[config.mk]
export PLATFORM = ihp-sg13g2
export DESIGN_NAME = nlm_input_ctrl
export DESIGN_NICKNAME = d
export VERILOG_FILES = /design/src/rtl/nlm_input_ctrl.sv
export SDC_FILE = /design/constraint.sdc
export NUM_CORES = 1
export LEC_CHECK = 0
export BUFFER_PORTS_ARGS = -buffer_cell sg13g2_buf_2
export CORE_MARGIN = 22
export CORE_UTILIZATION = 30
export CTS_BUF_LIST = sg13g2_buf_2
export DETAILED_ROUTE_END_ITERATION = 8
export HOLD_SLACK_MARGIN = 0.02
export PLACE_DENSITY = 0.53
export SLEW_MARGIN = 10
export SYNTH_ARGS = -nofsm -noshare
export SYNTH_HDL_FRONTEND = slang
export SYNTH_SLANG_ARGS = --single-unit
[constraint.sdc]
create_clock -name clk -period 5.2 [get_ports clk]
set_clock_uncertainty 0.2 [all_clocks]
set_input_delay 0.78 -clock clk [delete_from_list [all_inputs] [get_ports clk]]
set_output_delay 0.78 -clock clk [all_outputs]
set_load 0.01 [all_outputs]
[src/rtl/nlm_input_ctrl.sv]
// Ingress framer for the NLM pipeline: validates frame/line sync geometry and
// tags each accepted pixel with its line/column coordinates and a border flag.
module nlm_input_ctrl #(
    parameter int DATA_WIDTH   = 12,
    parameter int IMAGE_WIDTH  = 1920,
    parameter int IMAGE_HEIGHT = 1080,
    parameter int BLOCK_RADIUS = 2,
    parameter int WIN_RADIUS   = 6
) (
    input  logic                  clk,
    input  logic                  rst,
    input  logic                  valid_i,
    input  logic                  frame_sync_i,
    input  logic                  line_sync_i,
    input  logic [DATA_WIDTH-1:0] pix_i,
    output logic                  valid_o,
    output logic [DATA_WIDTH-1:0] pix_o,
    output logic [11:0]           line_cnt_o,
    output logic [11:0]           column_cnt_o,
    output logic                  border_o,
    output logic                  frame_start_o,
    output logic                  frame_end_o,
    output logic                  err_o
);
    localparam int START_LINE = BLOCK_RADIUS + WIN_RADIUS;

    localparam logic [11:0] COL_LAST        = 12'(IMAGE_WIDTH - 1);
    localparam logic [11:0] LINE_LAST       = 12'(IMAGE_HEIGHT - 1);
    localparam logic [11:0] LINE_FRONT_LAST = 12'(START_LINE - 1);
    localparam logic [11:0] LINE_NORM_LAST  = 12'(IMAGE_HEIGHT - START_LINE - 1);
    localparam logic [11:0] INNER_LO        = 12'(START_LINE);
    localparam logic [11:0] COL_INNER_END   = 12'(IMAGE_WIDTH - START_LINE);

    localparam logic [1:0] IDLE   = 2'd0;
    localparam logic [1:0] FRONT  = 2'd1;
    localparam logic [1:0] NORMAL = 2'd2;
    localparam logic [1:0] POST   = 2'd3;

    logic [1:0]  state_q, state_d;
    logic [11:0] col_q, col_d, line_q, line_d;
    logic        acc, err;
    logic [11:0] a_line, a_col;
    logic        inner;

    logic                  valid_q, border_q, fstart_q, fend_q, err_q;
    logic [DATA_WIDTH-1:0] pix_q;
    logic [11:0]           line_out_q, col_out_q;

    always_comb begin
        state_d = state_q;
        col_d   = col_q;
        line_d  = line_q;
        acc     = 1'b0;
        err     = 1'b0;
        a_line  = line_q;
        a_col   = col_q;
        if (valid_i) begin
            if (state_q == IDLE) begin
                if (frame_sync_i && line_sync_i) begin
                    acc     = 1'b1;
                    a_line  = '0;
                    a_col   = '0;
                    state_d = FRONT;
                end else if (frame_sync_i) begin
                    err = 1'b1;
                end
            end else if (frame_sync_i && line_sync_i) begin
                // Restart: flag the broken frame but keep the new first pixel.
                err     = 1'b1;
                acc     = 1'b1;
                a_line  = '0;
                a_col   = '0;
                state_d = FRONT;
            end else if ((line_sync_i && col_q != '0) || frame_sync_i ||
                         (col_q == '0 && !line_sync_i)) begin
                err     = 1'b1;
                state_d = IDLE;
                col_d   = '0;
                line_d  = '0;
            end else begin
                acc = 1'b1;
            end
        end
        if (acc) begin
            if (a_col == COL_LAST) begin
                col_d  = '0;
                line_d = a_line + 12'd1;
                if (a_line == LINE_FRONT_LAST) begin
                    state_d = NORMAL;
                end else if (a_line == LINE_NORM_LAST) begin
                    state_d = POST;
                end else if (a_line == LINE_LAST) begin
                    state_d = IDLE;
                    line_d  = '0;
                end
            end else begin
                col_d  = a_col + 12'd1;
                line_d = a_line;
            end
        end
    end

    assign inner = (a_line >= INNER_LO) && (a_line <= LINE_NORM_LAST) &&
                   (a_col >= INNER_LO) && (a_col < COL_INNER_END);

    always_ff @(posedge clk or posedge rst) begin
        if (rst) begin
            state_q    <= IDLE;
            col_q      <= '0;
            line_q     <= '0;
            valid_q    <= 1'b0;
            pix_q      <= '0;
            line_out_q <= '0;
            col_out_q  <= '0;
            border_q   <= 1'b0;
            fstart_q   <= 1'b0;
            fend_q     <= 1'b0;
            err_q      <= 1'b0;
        end else begin
            state_q    <= state_d;
            col_q      <= col_d;
            line_q     <= line_d;
            valid_q    <= acc;
            err_q      <= err;
            border_q   <= acc && !inner;
            fstart_q   <= acc && a_line == '0 && a_col == '0;
            fend_q     <= acc && a_line == LINE_LAST && a_col == COL_LAST;
            if (acc) begin
                pix_q      <= pix_i;
                line_out_q <= a_line;
                col_out_q  <= a_col;
            end
        end
    end

    assign valid_o       = valid_q;
    assign pix_o         = pix_q;
    assign line_cnt_o    = line_out_q;
    assign column_cnt_o  = col_out_q;
    assign border_o      = border_q;
    assign frame_start_o = fstart_q;
    assign frame_end_o   = fend_q;
    assign err_o         = err_q;
endmodule

Word-level counts from Yosys, hierarchy flattened
Index checks and enable logic that the tools add are counted.
- logic and storage cells: 82
- register bits after elaboration: 67
- output and inout bits: 41
- $lt $le $gt $ge: 4
- reductions and logical operators: 23
- muxes and demuxes: 36
- add/sub/neg operators: 2
- eq/ne operators: 6
- operators with widths (operator ; count):
    $mux W12 ; 15
    $eq A12 B11 Y1 const B ; 3
    $logic_not A12 Y1 ; 3
    $add A12 B1 Y12 const B ; 2
    $ge A12 B4 Y1 const B ; 2
    $mux W2 ; 10
    $eq A12 B3 Y1 const B ; 1
    $le A12 B11 Y1 const B ; 1
    $lt A12 B11 Y1 const B ; 1
    $reduce_bool A12 Y1 ; 1
    $logic_and A1 B1 Y1 ; 11
    $mux W1 ; 11
    $ne A2 B2 Y1 const B ; 2
    $reduce_and A4 Y1 ; 1
    $reduce_bool A2 Y1 ; 2
    $logic_not A1 Y1 ; 2
    $logic_not A2 Y1 ; 1
    $logic_or A1 B1 Y1 ; 2

Depth between registers and ports, before layout
Gate-level depths: netlist of the first run.
- depth in word-level cells: 13
- depth in mapped cells: 9

Worst setup path after synthesis of the first run
No wires, ideal clock.
- kind: input to register
- from: in valid_i
- to: reg line_q[7]
- data required time: 4.873 ns
- cell stages on the path: 8
- data arrival time: 1.619 ns
- buffers on the path: 3
- slack: 3.254 ns
- library setup time: 0.127 ns
- path through: o21ai_1 -> buf_1 -> or2_1 -> or3_1 -> buf_8 -> buf_4 -> or4_1 -> o21ai_1
- word-level cells in the longest chain between the ends: 7
- ends and longest elaborated chain (what ; RTL line ; RTL):
    start, declared ; 12 ; input logic valid_i,
    $mux W12 ; 57 ; if (valid_i) begin
    $add A12 B1 Y12 or $eq A12 B11 Y1 (tied branches) ; 87, 92 ;
    $mux W12 ; 92 ; end else if (a_line == LINE_LAST) begin
    $mux W12 ; 90 ; end else if (a_line == LINE_NORM_LAST) begin
    $mux W12 ; 88 ; if (a_line == LINE_FRONT_LAST) begin
    $mux W12 ; 85 ; if (a_col == COL_LAST) begin
    $mux W12 ; 84 ; if (acc) begin
    end signal, assigned ; 122 ; line_q <= line_d;
    end, declared ; 40 ; logic [11:0] col_q, col_d, line_q, line_d;
Parallel ways exist; a longest one is shown, timed or not.
A chain may end at the register's enable or synchronous reset.

Final worst setup path of the first run
- from: reg col_q[9]
- to: reg col_q[1]
- word-level cells in the longest chain between the ends: 10
- ends and longest elaborated chain (what ; RTL line ; RTL):
    start, declared ; 40 ;
    start signal, assigned ; 121 ; col_q <= col_d;
    $reduce_bool A12 Y1 ; 74 ; end else if ((line_sync_i && col_q != '0) || frame_sync_i ||
    $logic_and A1 B1 Y1 ; 74 ;
    $logic_or A1 B1 Y1 (2 in series) ; 74 ;
    $mux W1 ; 74 ;
    $mux W1 ; 67 ; end else if (frame_sync_i && line_sync_i) begin
    $mux W1 ; 58 ; if (state_q == IDLE) begin
    $mux W1 ; 57 ;
    $ne A2 B2 Y1 (no source line) or $reduce_bool A2 Y1 (tied branches) ; n/a ;
    $reduce_and A4 Y1 (no source line) ; n/a ;
Parallel ways exist; a longest one is shown, timed or not.

==> out/qor.txt, run 1 <==
CTS tree = done
Drt initial violations = 162
CTS Hold Buffers Added = 0
Initial Utilization = 0.304
Vias = 3,136
Dpl hpwl = 10.6 mm
Max-fanout violation count = 1
Worst EP required = 5.19 ns
Final Hold Fails = 0
Total Wirelength = 13.7 mm
Inst Count DP = 462
PD cells = 148 nW/um2
Most common cell after layout, fill and taps aside = buf_2
CP peak stage delay = 0.46 ns
CP max FO = 8
Initial antenna violation count = 0
Die H = 189 um
Max-cap violations = 0
Flops & latches, synth = 67
# Post-CTS Setup Buffers = 0
Syn. warnings = 1
Post-DP Area = 6860 um2
Non-Filler Instances = 492
Share of layout cells above drive strength 1 = 0.159
Total GRT Usage = 0.0522
CTS buffer count = 17
Hold path depth = 2
Crit path cell chain = nor4_2 -> and4_2 -> a21oi_2 -> nor3_1 -> buf_1 -> buf_1 -> buf_1 -> nand2_1 -> a221oi_1
H-tree levels = 4
Post-layout util = 0.340
CP bufs+invs = 3
CP most frequent cell = buf_1
Slew margin rel. = 0.799
Tapcell count = 0
Final Instance Area = 7090 um2
Failing checks = max-fanout violations
Sequential share of the synthesized area = 0.519
DRC violations left = 0
DP Worst Slack = 2.46 ns
Peak VDD IR = 0.00219 V
Mapped cell area = 6320 um2
CP Capture Type = flip-flop
Setup CP Type = flip-flop to flip-flop
Core Rows = 38
RSZ-0062 raised after global routing = no
Tightest Pin Transition = 0.505 ns
N_diodes = 0
DR WL/cell = 27.9 um
Crit path DAT = 2.44 ns
Max-slew violation count = 0
Synth cell types = 30
Largest net degree at the start of global routing = 17
Critical path depth = 9
CTS sink count = 67
Worst Hold Class = flip-flop to flip-flop
Number of global-route vias before repair = 3,187
Worst-skew pair later-pin latency = 0.33 ns
Detail-routed via count per cell = 6.37
Root Buffer = buf_2
Most frequent cells in the layout = buf_2 (74), nand2_1 (71), dfrbpq_1 (67)
Mapped Nets = 407
Clk pin slew, worst setup/hold paths = 0.07 ns
Die Area = 35,800 um2
Area Growth Syn to Fin = 12.1%
Min Tclk post-route = 2.45 ns
Leak pwr = 876 nW
Reg2Reg Depth = 9
Final GP Congestion = 0.552
First-pass GRT wire length = 21.5 mm
Core area = 20,800 um2
Fmax = 408 MHz
CTS resizes = 0
Crit start category = flip-flop
GRT overflow = 0
TNS Setup = 0 ns
Final total power = 1.05 mW
Endpoints failing setup = 0
Final nets = 498
Synth Area per Inst = 16.2 um2
I/O Pins = 58
Routed Antenna Nets = 0
Fin worst setup slack = 2.75 ns
# port buffers = 57
Horiz. Die Dim = 189 um
CTS Buffer Depth = 2
Top_reg_cell synth = dfrbpq_1
DR pass1 iterations = 4
CP max stage cell = nor3_1
Largest delay share family, worst path = simple AND/OR/NAND/NOR gates
Worst hold margin = 0.103 ns
Synthesized instance count = 390
Post-route clock period utilization = 0.471
Outcome = finished, violations left
worst register-to-register path: cells and delay by family, from the launching register on:
| kind | cells | stage delay (ns) |
|---|---|---|
| buf+inv | 3 | 0.59 |
| flops | 1 | 0.26 |
| compound gates | 2 | 0.29 |
| simple gates | 4 | 0.96 |
where the power goes:
part | switching (mW) | total, mW | internal, mW
registers | 0.0147 | 0.751 | 0.736
logic | 0.0562 | 0.102 | 0.0459
clock network | 0.127 | 0.198 | 0.0710
layout make-up:
| type | instances | area, um2 |
|---|---|---|
| clock buffers | 17 | 154 |
| clock inverters | 13 | 70.8 |
| fillers | 1404 | 13700 |
| inverters | 16 | 87.1 |
| multi-input cells | 282 | 2680 |
| flip-flops and latches | 67 | 3280 |
| repair buffers | 97 | 807 |
cells in the mapped netlist, drive strengths merged (9+ instances only):
library cell | n | area share
dfrbpq | 67 | 0.52
buf | 25 | 0.042
nand3 | 16 | 0.023
nor3 | 13 | 0.019
and2 | 9 | 0.013
nor4 | 10 | 0.019
o21ai | 24 | 0.034
nor2 | 19 | 0.022
inv | 16 | 0.014
nand4 | 13 | 0.022
a21oi | 48 | 0.070
nand2 | 72 | 0.083
mux2 | 12 | 0.034
flip-flops by register name (all words and copies together), names as in the netlist:
| name | flops |
|---|---|
| border_o | 1 |
| col_q | 12 |
| column_cnt_o | 12 |
| err_o | 1 |
| frame_end_o | 1 |
| frame_start_o | 1 |
| line_cnt_o | 12 |
| line_q | 12 |
| pix_o | 12 |
| state_q | 2 |
| valid_o | 1 |
cells by family (layout without fill, tap and decap cells):
family / count (synthesis) / in the layout / share of synthesized area
buffers and inverters: 41 / 143 / 0.0563
flip-flops: 67 / 67 / 0.519
multiplexers: 12 / 12 / 0.0344
AND/OR/NAND/NOR: 185 / 185 / 0.260
AO/OA/AOI/OAI: 85 / 85 / 0.130
final timing paths:
check,startpoint,to,slack [ns]
min reg2reg,column_cnt_o[8]$_DFFE_PP0P_,column_cnt_o[8]$_DFFE_PP0P_,0.10
max reg2reg,col_q[9]$_DFFE_PP0P_,col_q[1]$_DFFE_PP0P_,2.75
max in group asynchronous,rst,line_q[7]$_DFFE_PP0P_,3.49
min in group asynchronous,rst,pix_o[3]$_DFFE_PP0P_,0.57
min,column_cnt_o[8]$_DFFE_PP0P_,column_cnt_o[8]$_DFFE_PP0P_,0.10
max,col_q[9]$_DFFE_PP0P_,col_q[1]$_DFFE_PP0P_,2.75
routing by layer:
layer | GRT usage | routed length (um)
Metal5 | 0 | 0
Metal4 | 0 | 278
Metal3 | 0.0876 | 6440
Metal2 | 0.125 | 7030
Power figures use the tool's default switching activity.
==> inputs of run 2 (changes only) <==
ABC_AREA = 1   (was not set)
PLACE_DENSITY = 0.55   (was 0.53)
clock period = 2 ns   (was 5.2 ns; I/O delays follow)
==> out/qor.txt, run 2 <==
Switching share of power = 0.230 (was 0.188)
Worst r2r src = col_q[8]$_DFFE_PP0P_ (was col_q[9]$_DFFE_PP0P_)
Reg2Reg Depth = 13 (was 9)
P_int = 2.67 mW (was 853 uW)
Max-cap violations = 0 (unchanged)
PD cells = 478 nW/um2 (was 148 nW/um2)
Final nets = 520 (was 498)
CP max stage cell = dfrbpq_1 (was nor3_1)
N_diodes = 0 (unchanged)
Dpl hpwl = 9.65 mm (was 10.6 mm)
Share of layout cells above drive strength 1 = 0.195 (was 0.159)
Initial antenna violation count = 0 (unchanged)
CTS tree = done (unchanged)
Tapcell count = 0 (unchanged)
Post-layout util = 0.380 (was 0.340)
Worst r2r dst = line_q[10]$_DFFE_PP0P_ (was col_q[1]$_DFFE_PP0P_)
Top layer used by detailed routing = Metal4 (unchanged)
I/O Pins = 58 (unchanged)
Worst Hold Class = primary input to flip-flop (was flip-flop to flip-flop)
Final-layout fill cell count = 1,235 (was 1,404)
GRT overflow = 0 (unchanged)
Fmax = 544 MHz (was 408 MHz)
Sw power = 796 uW (was 198 uW)
Final GP Congestion = 0.487 (was 0.552)
Synth Area per Inst = 16.0 um2 (was 16.2 um2)
Most frequent cells in the layout = buf_2 (80), inv_1 (67), dfrbpq_1 (67) (was buf_2 (74), nand2_1 (71), dfrbpq_1 (67))
Die H = 184 um (was 189 um)
CP peak stage delay = 0.21 ns (was 0.46 ns)
Top cell type's share of synthesized area = 0.556 (was 0.519)
CTS sink count = 67 (unchanged)
Largest net degree at the start of global routing = 17 (unchanged)
Metal3 WL = 5.34 mm (was 6.44 mm)
Synthesized instance count = 369 (was 390)
Crit path launch = col_q[8]$_DFFE_PP0P_ (was col_q[9]$_DFFE_PP0P_)
CP Capture Type = flip-flop (unchanged)
Leak pwr = 770 nW (was 876 nW)
Final Hold Fails = 0 (unchanged)
Post-synth top cells = dfrbpq_1 (67), nand2_1 (59), inv_1 (54) (was nand2_1 (71), dfrbpq_1 (67), a21oi_1 (47))
Total Wirelength = 12.4 mm (was 13.7 mm)
Number of global-route vias before repair = 2,992 (was 3,187)
Flops & latches, synth = 67 (unchanged)
Post-synth top area cell = dfrbpq_1 (unchanged)
# port buffers = 57 (unchanged)
Worst Setup EP = line_q[10]$_DFFE_PP0P_ (was col_q[1]$_DFFE_PP0P_)
Outcome = finished, violations left (unchanged)
WL Metal2 = 7.00 mm (was 7.03 mm)
DR WL/cell = 24.2 um (was 27.9 um)
Sequential share of the synthesized area = 0.556 (was 0.519)
Min Tclk post-route = 1.84 ns (was 2.45 ns)
Comb power frac = 0.197 (was 0.097)
Worst-skew pair later-pin latency = 0.33 ns (about the same)
Vias = 2,821 (was 3,136)
Mapped Nets = 386 (was 407)
RSZ-0062 raised after global routing = no (unchanged)
CTS buffer count = 17 (unchanged)
Clk pwr share = 0.149 (was 0.189)
Post-route clock period utilization = 0.920 (was 0.471)
Crit path cell chain = inv_1 -> nand4_1 -> nor3_2 -> nand3_1 -> inv_1 -> nor2_1 -> nor3_2 -> nand2_2 -> nand2_2 -> inv_2 -> nor2_1 -> nand3_1 -> o21ai_1 (was nor4_2 -> and4_2 -> a21oi_2 -> nor3_1 -> buf_1 -> buf_1 -> buf_1 -> nand2_1 -> a221oi_1)
Syn. warnings = 1 (unchanged)
Setup CP Type = flip-flop to flip-flop (unchanged)
CP max FO = 5 (was 8)
Crit start category = flip-flop (unchanged)
First-pass GRT wire length = 19.1 mm (was 21.5 mm)
Synth cell types = 26 (was 30)
Core area = 19,100 um2 (was 20,800 um2)
Die Area = 34,000 um2 (was 35,800 um2)
Peak VDD IR = 0.00681 V (was 0.00219 V)
DR pass1 iterations = 4 (unchanged)
DRC violations left = 0 (unchanged)
Endpoints failing setup = 0 (unchanged)
Tightest Pin Transition = 0.241 ns (was 0.505 ns)
Slew margin rel. = 0.904 (was 0.799)
Max-slew violation count = 0 (unchanged)
Ranking of synthesized cells by area = dfrbpq_1 (56%), o21ai_1 (7.4%), nand2_1 (7.3%) (was dfrbpq_1 (52%), nand2_1 (8.2%), a21oi_1 (6.7%))
Total GRT Usage = 0.0506 (was 0.0522)
Horiz. Die Dim = 184 um (was 189 um)
Detail-routed via count per cell = 5.49 (was 6.37)
Top-count cell post-synth = dfrbpq_1 (was nand2_1)
Sequential fraction of design power = 0.654 (was 0.714)
Metal4 Wirelength = 99 um (was 278 um)
Most common cell after layout, fill and taps aside = buf_2 (unchanged)
H-tree levels = 4 (unchanged)
Crit path DAT = 1.84 ns (was 2.44 ns)
Area Growth Syn to Fin = 22.7% (was 12.1%)
Worst EP required = 2.00 ns (was 5.19 ns)
Core Rows = 36 (was 38)
R2r setup slk = 0.16 ns (was 2.75 ns)
Clk pin slew, worst setup/hold paths = 0.06 ns (was 0.07 ns)
CTS Buffer Depth = 2 (unchanged)
Failing checks = max-fanout violations (unchanged)
Routed Antenna Nets = 0 (unchanged)
Root Buffer = buf_2 (unchanged)
Initial Utilization = 0.309 (was 0.304)
Max-fanout violation count = 1 (unchanged)
Drt initial violations = 84 (was 162)
Top_reg_cell synth = dfrbpq_1 (unchanged)
Worst hold margin = 0.0608 ns (was 0.103 ns)
Mapped cell area = 5900 um2 (was 6320 um2)
[run 2: timing repair]
| item | 4_1_cts | 5_1_grt |
|---|---|---|
| hold endpoints to repair | 14 | 1 |
| setup buffers | 0 | 0 |
| hold buffers | 15 | 1 |
| resized for setup | 0 | 2 |
| endpoints found under the setup margin | 0 | 45 |
[run 2: through the flow]
stage               worst slack, ns  setup TNS [ns]  instance area, um2  power (mW)  cells
floorplan                     0.121               0                5900        2.67    369
global placement            -0.0295         -0.0295                6750        2.97    468
detailed placement          -0.0374         -0.0490                6750        2.97    468
CTS                          0.0801               0                7220        3.50    513
global route                0.00286               0                7240        3.65    514
finish                        0.161               0                7240        3.46    514
[run 2: area by class of cell]
class	instances	area, um2	area share
flip-flops and latches	67	3280	0.453
inverters	56	308	0.0426
clock inverters	13	70.8	0.00977
repair buffers	127	1230	0.170
multi-input cells	234	2200	0.304
clock buffers	17	154	0.0213
[run 2: kinds of logic (layout without fill, tap and decap cells)]
logic type | after synthesis | in the layout | share of synthesized area
xor gates and xnor gates | 2 | 2 | 0.00492
muxes | 16 | 16 | 0.0492
and+or+nand+nor | 155 | 155 | 0.221
buffers and inverters | 68 | 213 | 0.0725
DFF | 67 | 67 | 0.556
AOI/OAI and AO/OA | 61 | 61 | 0.0959
[run 2: power by group through the flow]
| stage | clock network (mW) | logic, mW | registers (mW) |
|---|---|---|---|
| floorplan | 0 | 0.354 | 2.32 |
| global placement | 0 | 0.671 | 2.29 |
| detailed placement | 0 | 0.676 | 2.30 |
| CTS | 0.534 | 0.697 | 2.27 |
| global route | 0.595 | 0.770 | 2.28 |
| finish | 0.515 | 0.683 | 2.26 |
[run 2: per-layer routing]
layer / vias up / track usage
Metal1: 1528 / -
Metal2: 1258 / 0.127
Metal3: 35 / 0.0812
Metal4: 0 / 0
Metal5: - / 0
[run 2: critical path, delay by kind of cell, from the launching register on]
kind,cells,cell delay [ns]
compound gates,1,0.05
buf+inv,3,0.22
simple gates,9,1.05
flops,1,0.21
[run 2: worst min-delay path by stage]
stage / slack (ns) / from / end / depth (start not counted)
3_3_place_gp: 0.08 / line_cnt_o[1]$_DFFE_PP0P_ / line_cnt_o[1]$_DFFE_PP0P_ / 2
2_1_floorplan: 0.07 / line_q[2]$_DFFE_PP0P_ / line_q[2]$_DFFE_PP0P_ / 2
5_1_grt: 0.03 / valid_i / err_o$_DFF_PP0_ / 3
4_1_cts: 0.02 / valid_i / state_q[0]$_DFF_PP0_ / 3
6_report: 0.06 / valid_i / err_o$_DFF_PP0_ / 3
3_5_place_dp: 0.08 / column_cnt_o[5]$_DFFE_PP0P_ / column_cnt_o[5]$_DFFE_PP0P_ / 2
